$ cat config.mk
export PLATFORM = ihp-sg13g2
export DESIGN_NAME = up_counter
export DESIGN_NICKNAME = d
export VERILOG_FILES = /design/src/rtl/upcounter_pkg.sv /design/src/rtl/upcounter_prescaler.sv /design/src/rtl/up_counter.sv
export SDC_FILE = /design/constraint.sdc
export NUM_CORES = 1
export LEC_CHECK = 0
export ABC_AREA = 1
export ABC_CLOCK_PERIOD_IN_PS = 800
export BUFFER_PORTS_ARGS = -buffer_cell sg13g2_buf_4
export CELL_PAD_IN_SITES_DETAIL_PLACEMENT = 1
export CELL_PAD_IN_SITES_GLOBAL_PLACEMENT = 1
export CORE_AREA = 25 25 88 91
export CTS_BUF_LIST = sg13g2_buf_8 sg13g2_buf_16
export DETAILED_ROUTE_END_ITERATION = 16
export DIE_AREA = 0 0 113 116
export PLACE_DENSITY = 0.49
export SLEW_MARGIN = 20
export SYNTH_ARGS = -nofsm -noshare
export SYNTH_HDL_FRONTEND = slang
export SYNTH_SLANG_ARGS = --single-unit
$ cat constraint.sdc
create_clock -name clk -period 0.8 [get_ports clk]
set_input_delay 0 -clock clk [delete_from_list [all_inputs] [get_ports clk]]
set_output_delay 0 -clock clk [all_outputs]
set_load 0.005 [all_outputs]
$ cat src/rtl/upcounter_pkg.sv
// ============================================================================
// Module : upcounter_pkg
// Brief  : Shared defaults and prescaler-width helper for the up_counter slice.
// Rev    : 1.0  initial release
// ============================================================================
`default_nettype none

package upcounter_pkg;

  localparam int unsigned UPCOUNTER_N_DEF        = 4;
  localparam int unsigned UPCOUNTER_PRESCALE_DEF = 1;

  // Prescaler width: clog2(prescale), never less than one bit.
  function automatic int unsigned upcounter_presc_w(input int unsigned prescale);
    return (prescale <= 1) ? 1 : $clog2(prescale);
  endfunction

endpackage : upcounter_pkg

`default_nettype wire

$ cat src/rtl/upcounter_prescaler.sv
// ============================================================================
// Module : upcounter_prescaler
// Brief  : Modulo-PRESCALE tick generator; collapses to tick = en when PRESCALE = 1.
// Rev    : 1.0  initial release
// ============================================================================
`default_nettype none

module upcounter_prescaler
  import upcounter_pkg::*;
#(
  parameter int unsigned PRESCALE = UPCOUNTER_PRESCALE_DEF
) (
  input  logic clk,
  input  logic rst,
  input  logic en,
  input  logic sync_clr,
  output logic tick
);

  localparam int unsigned CNT_W = upcounter_presc_w(PRESCALE);

  generate
    if (PRESCALE <= 1) begin : g_bypass
      logic unused_ok;
      assign unused_ok = ^{clk, rst, sync_clr};
      assign tick      = en;
    end else begin : g_count
      localparam logic [CNT_W-1:0] c_last = CNT_W'(PRESCALE - 1);

      logic [CNT_W-1:0] cnt_q;
      logic [CNT_W-1:0] cnt_d;
      logic             at_last;

      assign at_last = (cnt_q == c_last);
      assign tick    = en & at_last;

      always_comb begin
        cnt_d = cnt_q;
        if (sync_clr) begin
          cnt_d = '0;
        end else if (en) begin
          cnt_d = at_last ? '0 : cnt_q + CNT_W'(1);
        end
      end

      always_ff @(posedge clk or posedge rst) begin
        if (rst) begin
          cnt_q <= '0;
        end else begin
          cnt_q <= cnt_d;
        end
      end
    end
  endgenerate

endmodule : upcounter_prescaler

`default_nettype wire

$ cat src/rtl/up_counter.sv
// ============================================================================
// Module : up_counter
// Brief  : N-bit prescaled up-counter with clear/load priority and tc/co flags.
// Rev    : 1.0  initial release
// ============================================================================
`default_nettype none

module up_counter
  import upcounter_pkg::*;
#(
  parameter int unsigned N        = UPCOUNTER_N_DEF,
  parameter int unsigned PRESCALE = UPCOUNTER_PRESCALE_DEF
) (
  input  logic         clk,
  input  logic         rst,
  input  logic         en,
  input  logic         clr,
  input  logic         load,
  input  logic [N-1:0] d,
  output logic [N-1:0] q,
  output logic         tc,
  output logic         co
);

  logic [N-1:0] q_q;
  logic [N-1:0] q_d;
  logic         step;
  logic         presc_clr;

  // Any clear or load restarts the prescale spacing.
  assign presc_clr = clr | load;

  upcounter_prescaler #(
    .PRESCALE (PRESCALE)
  ) u_prescaler (
    .clk      (clk),
    .rst      (rst),
    .en       (en),
    .sync_clr (presc_clr),
    .tick     (step)
  );

  always_comb begin
    q_d = q_q;
    if (clr) begin
      q_d = '0;
    end else if (load) begin
      q_d = d;
    end else if (step) begin
      q_d = q_q + N'(1);
    end
  end

  always_ff @(posedge clk or posedge rst) begin
    if (rst) begin
      q_q <= '0;
    end else begin
      q_q <= q_d;
    end
  end

  assign q  = q_q;
  assign tc = &q_q;
  assign co = tc & step;

endmodule : up_counter

`default_nettype wire

# Yosys cells after proc, flatten, opt, wreduce, memory -nomap -nowiden
# Index checks and enable logic that the tools add are counted.
# W data, S select, Z words.
# totals
register_bits,4
inputBits,9
# op_classes
reduce_logical,2
bitwise_logic,1
n_mux,3
addsub,1
# op_table
cell,count
$mux W4,3
$add A4 B1 Y4 const B,1
$reduce_and A4 Y1,1
$reduce_bool A3 Y1,1
$and A1 B1 Y1,1

# Logic depth before layout (Yosys ltp)
# Gate-level depths: netlist of run 1.
# logic_depth
ltp_word,4
ltp_mapped,6

# Modules after synthesis
# A second synthesis of run 1 with hierarchy kept.
# unflattened
cells_unflattened,47
area_unflattened_um2,535.2
# by_module_without_submodules
mod,n_inst,area_each_um2,cells_per_inst
up_counter,1,528.0,46
upcounter_prescaler,1,7.3,1

# Least setup slack after synthesis of run 1
# No wires, ideal clock.
# synth_timing
path_type,register -> register
startpoint,reg q_q[2] (netlist: q[2])
endpoint,reg q_q[3] (netlist: q[3])
setup_slack_ns,0.168
synth_period_minus_slack_ns,0.632
required_time_ns,0.681
arrival_ns,0.513
path_stages_with_launch,6
path_cell_list,dfrbpq_1 > nand3_1 > nand2_1 > nand3_1 > nand2_1 > nand2_1
# synth_via
elab_chain_len,4
# synth_lines
item,line_no,text
start: declaration,up_counter.sv:25,logic [N-1:0] q_q;
start signal: assignment,up_counter.sv:58,q_q <= q_d;
$add A4 B1 Y4,up_counter.sv:50,q_d = q_q + N'(1);
$mux W4,up_counter.sv:49,end else if (step) begin
$mux W4,up_counter.sv:47,end else if (load) begin
$mux W4,up_counter.sv:45,if (clr) begin
# No other way between the ends. The select of a mux whose other input is x is not followed.
# A chain may end at the register's enable or synchronous reset.

# Worst setup path in the final report of run 1
# layout_timing
startpoint,reg q_q[0] (netlist: q[0])
endpoint,reg q_q[3] (netlist: q[3])
# The elaborated chain is that of the path after synthesis.

==> flow_metrics.tcl, run 1 <==
set metrics [dict create \
    status "finished clean" \
    io_pins 15 \
    use_metal2_pct 4.11 \
    synth_common_cells "11 x nand2_1, 9 x inv_1, 4 x a21oi_1, 4 x dfrbpq_1" \
    start_util_pct 12.6 \
    nets 71 \
    ys_warn_count 1 \
    worst_clock_skew_ps 0.320 \
    final_max_slew_viol_count 0 \
    synthFlopType "dfrbpq_1" \
    fmax_mhz 1400 \
    tritoncts_num_sinks 4 \
    numCtsBuffers 3 \
    fill_cells 323 \
    grt_pass1_wl_um 2240 \
    synth_top_area_share_pct 38.9 \
    routed_wl_um 1380 \
    grt.busiest_layer "Metal2" \
    period_needed_ps 716 \
    crit_path_end_kind "flip-flop" \
    dieHeight_um 116 \
    finish.utilization_pct 19.9 \
    global_route.usage.metal3_pct 3.00 \
    critPathKind "flip-flop to flip-flop" \
    finalSetupTns_ps 0 \
    worst_pin_slew_ps 146 \
    n_tap_cell 0 \
    synthCells 43 \
    fp.dieW_um 113 \
    grt_pass1_vias 352 \
    yosysTopAreaCell "dfrbpq_1" \
    r2r.worst_path.cells 5 \
    antennaDiodeCount 0 \
    area_growth_pct 58.3 \
    register_area_um2 201 \
    clock_path_buffers 2 \
    critical_path_required_ps 800 \
    drtIter0Drc 4 \
    cap_violations 0 \
    finalCritPeriodShare_pct 89.5 \
    cts-root-buf "buf_8" \
    die_area_um2 13100 \
    critPathMaxFanout 5 \
    synth_area_um2 504 \
    synth-seq-cells 4 \
    fanout_violations 0 \
    synth.avg_cell_area_um2 11.7 \
    htreeDepth 1 \
    hold_viol_final 0 \
    largest_reg_flops 4 \
    cts-hold-fix-buffers 0 \
    relSlewSlack_pct 94.2 \
    multi_input_area_um2 263 \
    leakage_nw 198 \
    grt.overflow.total 0 \
    placementRows 17 \
    drive_above_1_share_pct 45.0 \
    grtUsagemetal4_pct 0 \
    syn_nets 52 \
    place_hpwl_um 1220 \
    num_vias 301 \
    rsz0062_at_grt "false" \
    cts_tree "built" \
    power.density_nw_per_um2 926 \
    hp-class "input pin to flip-flop" \
    drc 0 \
    hold_path_depth 3 \
    synth-seq-area-share_pct 38.9 \
    antenna_left 0 \
    firstDrtPassIters 2 \
    crit_path_start_kind "flip-flop" \
    post_drt_via_cell_ratio 5.02 \
    whs_ps 103 \
    yosysMostFrequentCell "nand2_1" \
    netlist_top_cells_area "dfrbpq_1 39%, nand2_1 16%, inv_1 9.7%, a21oi_1 7.2%, o21ai_1 5.4%" \
    grt_max_degree 7 \
    insertion_delay_ps 120 \
    cp_data_arrival_time_ps 720 \
    antenna_found_initial 0 \
    clk_pin_slew_ps 20 \
    track_usage_pct 1.75 \
    core_area_um2 4010 \
    setup_viol 0 \
    wl_per_cell_um 23.0 \
    vdd_ir_drop_max_v 0.00219 \
    numPortBuffers 14 \
    yosysUniqueCellTypes 14 \
    gp_congestion 0.476 \
]
==> path summary, 6_finish.rpt <==
kind                       slack [ps]  start    to
hold / removal                    100   d[0]  q[0]
max in group asynchronous         610    rst  q[0]
min in group asynchronous         160    rst  q[2]
setup / recovery                   80   q[0]  q[3]
hold reg to reg                   320   q[3]  q[3]
setup reg to reg                   80   q[0]  q[3]
==> cell families after synthesis <==
family | Yosys count | share of synthesized area, %
flip-flops | 4 | 38.9
AND/OR/NAND/NOR | 21 | 34.5
buffers and inverters | 10 | 11.9
AO/OA/AOI/OAI | 8 | 14.7
==> per-stage QoR <==
step	power (mW)	setup WS, ps	cells	cell area (µm²)
after floorplan	0.338	168	43	504
after global placement	0.394	55.3	57	708
after detailed placement	0.394	68.5	57	708
after CTS	0.741	34.9	60	778
after global routing	0.777	19.3	60	798
final	0.739	84.3	60	798
==> worst max-delay path, stage by stage (launching register included) <==
cell and delay (ps):
dfrbpq_2 210, nand3_1 160, nand2_1 70, nand3_1 80, nand2_1 40, nand2_1 40
==> cell usage in the layout (no fill, tap or decap), drive strengths merged <==
cell type / n
a21oi: 4
a22oi: 1
buf: 17
dfrbpq: 4
inv: 10
nand2: 12
nand2b: 1
nand3: 2
nor2: 4
nor2b: 1
nor3: 1
o21ai: 3
==> area by class of cell <==
type	count	area share (%)
Multi-Input combinational cell	29	33.0
Sequential cell	4	25.2
Clock buffer	3	8.86
Inverter	10	7.50
Timing Repair Buffer	14	25.5
==> routing by layer <==
layer,vias to the layer above,routed length [µm]
Metal5,-,0
Metal4,0,0
Metal3,0,638
Metal2,129,739
Metal1,172,-
==> what timing repair did <==
| item | 4_1_cts | 5_1_grt |
|---|---|---|
| setup buffers | 0 | 0 |
| gates resized for setup | 0 | 6 |
| endpoints found under the setup margin | 0 | 3 |
==> report_power, final <==
group	internal, mW	switching (mW)
Sequential	0.295	0.0128
Clock	0.274	0.0676
Combinational	0.0517	0.0379
Total	0.620	0.118
Note: power is estimated with default switching activity, not from simulation.
==> inputs of run 2 (changes only) <==
--- a/config.mk
+++ b/config.mk
@@ -5,7 +5,6 @@
 export SDC_FILE = /design/constraint.sdc
 export NUM_CORES = 1
 export LEC_CHECK = 0
-export ABC_AREA = 1
 export ABC_CLOCK_PERIOD_IN_PS = 800
 export BUFFER_PORTS_ARGS = -buffer_cell sg13g2_buf_4
 export CELL_PAD_IN_SITES_DETAIL_PLACEMENT = 1
@@ -14,7 +13,7 @@
 export CTS_BUF_LIST = sg13g2_buf_8 sg13g2_buf_16
 export DETAILED_ROUTE_END_ITERATION = 16
 export DIE_AREA = 0 0 113 116
-export PLACE_DENSITY = 0.49
+export PLACE_DENSITY = 0.44
 export SLEW_MARGIN = 20
 export SYNTH_ARGS = -nofsm -noshare
 export SYNTH_HDL_FRONTEND = slang
==> flow_metrics.tcl, run 2 <==
set metrics [dict create \
    finalCritPeriodShare_pct 91.9 \
    cts-hold-fix-buffers 0 \
    final_cell_mix "14 x buf_4, 4 x a21oi_1, 4 x dfrbpq_1" \
    post_drt_via_cell_ratio 4.95 \
    critPathMaxFanout 6 \
    drive_above_1_share_pct 40.5 \
    n_tap_cell 0 \
    leakage_nw 209 \
    cp_data_arrival_time_ps 730 \
    period_needed_ps 735 \
    grt_max_degree 8 \
    antenna_found_initial 0 \
    rsz0062_at_grt "false" \
    worst_pin_slew_ps 131 \
    hp-class "input pin to flip-flop" \
    whs_ps 9.04 \
    ys_warn_count 1 \
    cts_resized 0 \
    synth_common_cells "4 x a21oi_1, 4 x dfrbpq_1" \
    fmax_mhz 1360 \
    die_area_um2 13100 \
    crit_path_end_kind "primary output" \
    postCtsSetupRepairBufs 0 \
    drtIter0Drc 12 \
    routed_wl_um 1230 \
    fanout_violations 0 \
    num_vias 208 \
    status "finished clean" \
    wl_metal4_um 0 \
    cpPeakStageDelay_ps 240 \
    track_usage_pct 1.41 \
    clk_pin_slew_ps 20 \
    gp_congestion 0.492 \
    numCtsBuffers 3 \
    synth-seq-area-share_pct 48.6 \
    antenna_left 0 \
    cts_tree "built" \
    critPathKind "flip-flop to primary output" \
    setup_viol 0 \
    place_hpwl_um 1010 \
    start_util_pct 10.0 \
    hold_viol_final 0 \
    synth-seq-cells 4 \
    power.density_nw_per_um2 1060 \
    tritoncts_num_sinks 4 \
    clock_path_buffers 2 \
    insertion_delay_ps 120 \
    crit_family "simple AND/OR/NAND/NOR gates" \
    area_growth_pct 68.0 \
    crit_path_start_kind "flip-flop" \
    synth.avg_cell_area_um2 16.1 \
    netlist_top_cells_area "dfrbpq_1 49%, xor2_1 11%, a21oi_1 9.0%, and4_1 7.2%, o21ai_1 6.8%" \
    htreeDepth 1 \
    antennaDiodeCount 0 \
    cts-root-buf "buf_8" \
    synthFlopType "dfrbpq_1" \
    layout_commonest_cell "buf_4" \
    finalSetupTns_ps 0 \
    fp.dieW_um 113 \
    yosysTopAreaCell "dfrbpq_1" \
    numPortBuffers 14 \
    synthCells 25 \
    worst_clock_skew_ps 0.291 \
    io_pins 15 \
    wl_metal2_um 587 \
    largest_reg_flops 4 \
    synth_area_um2 403 \
    placementRows 17 \
    grt_pass1_vias 263 \
    vdd_ir_drop_max_v 0.00516 \
    firstDrtPassIters 2 \
    syn_nets 34 \
    cp_slowest_cell "dfrbpq_1" \
    cap_violations 0 \
    final_max_slew_viol_count 0 \
    wl_per_cell_um 29.4 \
    core_area_um2 4010 \
    dieHeight_um 116 \
    drc 0 \
    nets 53 \
    critical_path_required_ps 800 \
    yosysUniqueCellTypes 10 \
    route.metal3.wl_um 647 \
    crit_buf_inv 1 \
    relSlewSlack_pct 94.8 \
    grt.overflow.total 0 \
    path_cells "and4_1 -> and2_1 -> buf_4" \
    synth_top_area_share_pct 48.6 \
    grt_pass1_wl_um 1810 \
]
[run 2: cell types whose count changed in the layout (fill, tap and decap cells not counted), sizes merged]
cell | previous run | this run
nand3 | 2 | 1
inv | 10 | 3
and2 | 0 | 1
nor2b | 1 | 0
nand2b | 1 | 0
xnor2 | 0 | 1
a22oi | 1 | 0
nand2 | 12 | 3
nor2 | 4 | 0
xor2 | 0 | 3
nor3 | 1 | 0
and4 | 0 | 2
[run 2: cell type report]
class                   count  area [µm²]
multi-input cells          18         191
inverters                   3        16.3
repair buffers             14         203
fillers                   310        3330
clock buffers               3        70.8
flip-flops and latches      4         196
[run 2: worst paths after layout]
check / start / end / slack [ps] / depth (start not counted)
worst max-delay path: q[0] / co / 70 / 3
worst min-delay path: clr / q[0] / 9 / 2
worst max register to register: q[0] / q[3] / 80 / 3
worst min register to register: q[3] / q[3] / 370 / 2
max in group asynchronous: rst / q[2] / 620 / 2
min in group asynchronous: rst / q[0] / 160 / 2
[run 2: metrics by stage]
step                total power, mW  std cells  worst slack, ps  area, µm²  util [%]
finish                        0.714         42             65.1        677      16.9
CTS                           0.721         42             49.3        677      16.9
floorplan                     0.321         25              144        403         -
detailed placement            0.371         39             88.2        606      15.1
global placement              0.371         39              100        606      15.1
global route                  0.741         42             13.8        677      16.9
[run 2: logic make-up after synthesis]
kind of cell | Yosys count | share of synthesized area (%)
compound gates | 7 | 15.8
flops | 4 | 48.6
buf+inv | 3 | 4.05
xor+xnor | 4 | 14.4
simple gates | 7 | 17.1
[run 2: layer usage]
metal | vias to the layer above | track usage (%) | part of all wire, %
Metal2 | 86 | 3.38 | 48
Metal3 | 0 | 2.35 | 52
Metal5 | - | 0 | 0
Metal1 | 122 | - | -
Metal4 | 0 | 0 | 0
[run 2: report_power, final]
group          switching [mW]  total, mW  internal, mW
Combinational          0.0250     0.0681        0.0431
Clock                  0.0719      0.346         0.274
Sequential             0.0125      0.300         0.288
==> inputs of run 3 (changes only) <==
--- a/config.mk
+++ b/config.mk
@@ -5,7 +5,7 @@
 export SDC_FILE = /design/constraint.sdc
 export NUM_CORES = 1
 export LEC_CHECK = 0
-export ABC_CLOCK_PERIOD_IN_PS = 800
+export ABC_CLOCK_PERIOD_IN_PS = 950
 export BUFFER_PORTS_ARGS = -buffer_cell sg13g2_buf_4
 export CELL_PAD_IN_SITES_DETAIL_PLACEMENT = 1
 export CELL_PAD_IN_SITES_GLOBAL_PLACEMENT = 1
@@ -14,6 +14,7 @@
 export DETAILED_ROUTE_END_ITERATION = 16
 export DIE_AREA = 0 0 113 116
 export PLACE_DENSITY = 0.44
+export REMOVE_ABC_BUFFERS = 1
 export SLEW_MARGIN = 20
 export SYNTH_ARGS = -nofsm -noshare
 export SYNTH_HDL_FRONTEND = slang
==> constraint.sdc (replaced) <==
create_clock -name clk -period 0.95 [get_ports clk]
set_input_delay 0 -clock clk [delete_from_list [all_inputs] [get_ports clk]]
set_output_delay 0 -clock clk [all_outputs]
set_load 0.005 [all_outputs]
==> flow_metrics.tcl, run 3 (same netlist as run 2, synthesis figures left out) <==
set metrics [dict create \
    cts_resized 0 \
    clk_pin_slew_ps 20 \
    fill_cells 307 \
    r2r_start "q[0]" \
    track_usage_pct 1.36 \
    io_pins 15 \
    post_drt_via_cell_ratio 5.05 \
    whs_ps 9.97 \
    numPortBuffers 14 \
    cpPeakStageDelay_ps 240 \
    routed_wl_um 1140 \
    place_hpwl_um 999 \
    critPathKind "flip-flop to primary output" \
    grt_pass1_wl_um 1700 \
    n_tap_cell 0 \
    grt.overflow.total 0 \
    crit_family "simple AND/OR/NAND/NOR gates" \
    fmax_mhz 1380 \
    dieHeight_um 116 \
    antenna_left 0 \
    worst_clock_skew_ps 0.496 \
    fp.dieW_um 113 \
    num_vias 212 \
    htreeDepth 1 \
    internal-power_mw 0.509 \
    grt_max_degree 8 \
    nets 53 \
    p_clk_share_pct 48.4 \
    clock_path_buffers 2 \
    hold_viol_final 0 \
    cp-startpoint "q[0]" \
    power.density_nw_per_um2 884 \
    core_area_um2 4010 \
    cp_data_arrival_time_ps 730 \
    seqPwrFrac_pct 42.1 \
    swShare_pct 14.9 \
    antennaDiodeCount 0 \
    cts-root-buf "buf_8" \
    drc 0 \
    setup_viol 0 \
    area_growth_pct 68.0 \
    cts-hold-fix-buffers 0 \
    path_cells "and4_1 -> and2_1 -> buf_4" \
    hp-class "input pin to flip-flop" \
    crit_buf_inv 1 \
    firstDrtPassIters 2 \
    p_comb_share_pct 9.5 \
    cp_slowest_cell "dfrbpq_1" \
    fanout_violations 0 \
    final_cell_mix "14 x buf_4, 4 x a21oi_1, 4 x dfrbpq_1" \
    layout_commonest_cell "buf_4" \
    drive_above_1_share_pct 40.5 \
    status "finished clean" \
    antenna_found_initial 0 \
    numCtsBuffers 3 \
    crit_path_end_kind "primary output" \
    critPathMaxFanout 6 \
    rsz0062_at_grt "false" \
    start_util_pct 10.0 \
    finalCritPeriodShare_pct 76.5 \
    leakage_nw 210 \
    tritoncts_num_sinks 4 \
    crit_path_start_kind "flip-flop" \
    vdd_ir_drop_max_v 0.00365 \
    die_area_um2 13100 \
    finalSetupTns_ps 0 \
    critical_path_required_ps 950 \
    wl_per_cell_um 27.1 \
    placementRows 17 \
    gp_congestion 0.494 \
    hold_start "clr" \
    cap_violations 0 \
    power.switching_mw 0.0891 \
    period_needed_ps 727 \
    relSlewSlack_pct 95.0 \
    grt_pass1_vias 264 \
    cts_tree "built" \
    postCtsSetupRepairBufs 0 \
    worst_pin_slew_ps 125 \
    insertion_delay_ps 120 \
    final_max_slew_viol_count 0 \
    drtIter0Drc 13 \
    largest_reg_flops 4 \
]
-- run 3: cell counts in the layout (fill, tap and decap cells not counted) --
No cell type changed its count.
-- run 3: worst paths after layout --
| path | endpoint | slack [ps] | depth (start not counted) |
|---|---|---|---|
| worst min register to register | q[3] | 380 | 2 |
| worst max-delay path | co | 220 | 3 |
| worst max register to register | q[3] | 240 | 3 |
| max in group asynchronous | q[1] | 780 | 2 |
| min in group asynchronous | q[3] | 150 | 2 |
| worst min-delay path | q[0] | 10 | 2 |
-- run 3: layout make-up --
cell class / count / area (µm²) / share of cell area [%]
clock buffers: 3 / 70.8 / 10.5
inverters: 3 / 16.3 / 2.41
multi-input cells: 18 / 191 / 28.2
flip-flops and latches: 4 / 196 / 29.0
repair buffers: 14 / 203 / 30.0
-- run 3: power by group through the flow --
| stage | clock, mW | combinational (mW) | sequential (mW) |
|---|---|---|---|
| after global placement | 0 | 0.0591 | 0.253 |
| after floorplan | 0 | 0.0188 | 0.251 |
| after CTS | 0.293 | 0.0589 | 0.252 |
| after detailed placement | 0 | 0.0584 | 0.253 |
| final | 0.290 | 0.0567 | 0.252 |
| after global routing | 0.301 | 0.0636 | 0.254 |
-- run 3: per-layer routing --
metal / GRT usage [%] / share of wire [%] / wire length (µm) / up-vias
Metal3: 2.35 / 57 / 648 / 0
Metal4: 0 / 0 / 0 / 0
Metal5: 0 / 0 / 0 / -
Metal1: - / - / - / 122
Metal2: 3.16 / 43 / 489 / 90
-- run 3: through the flow --
stage | total power [mW] | cell area (µm²) | cells | utilization, % | setup WS, ps
6_report | 0.599 | 677 | 42 | 16.9 | 223
5_1_grt | 0.619 | 677 | 42 | 16.9 | 168
4_1_cts | 0.604 | 677 | 42 | 16.9 | 210
3_5_place_dp | 0.312 | 606 | 39 | 15.1 | 237
3_3_place_gp | 0.313 | 606 | 39 | 15.1 | 248
2_1_floorplan | 0.270 | 403 | 25 | - | 294
-- run 3: worst reg2reg max path, stage by stage, from the launching register on --
cell	delay, ps
dfrbpq_1	240
and4_1	180
xnor2_1	100
a21oi_1	70
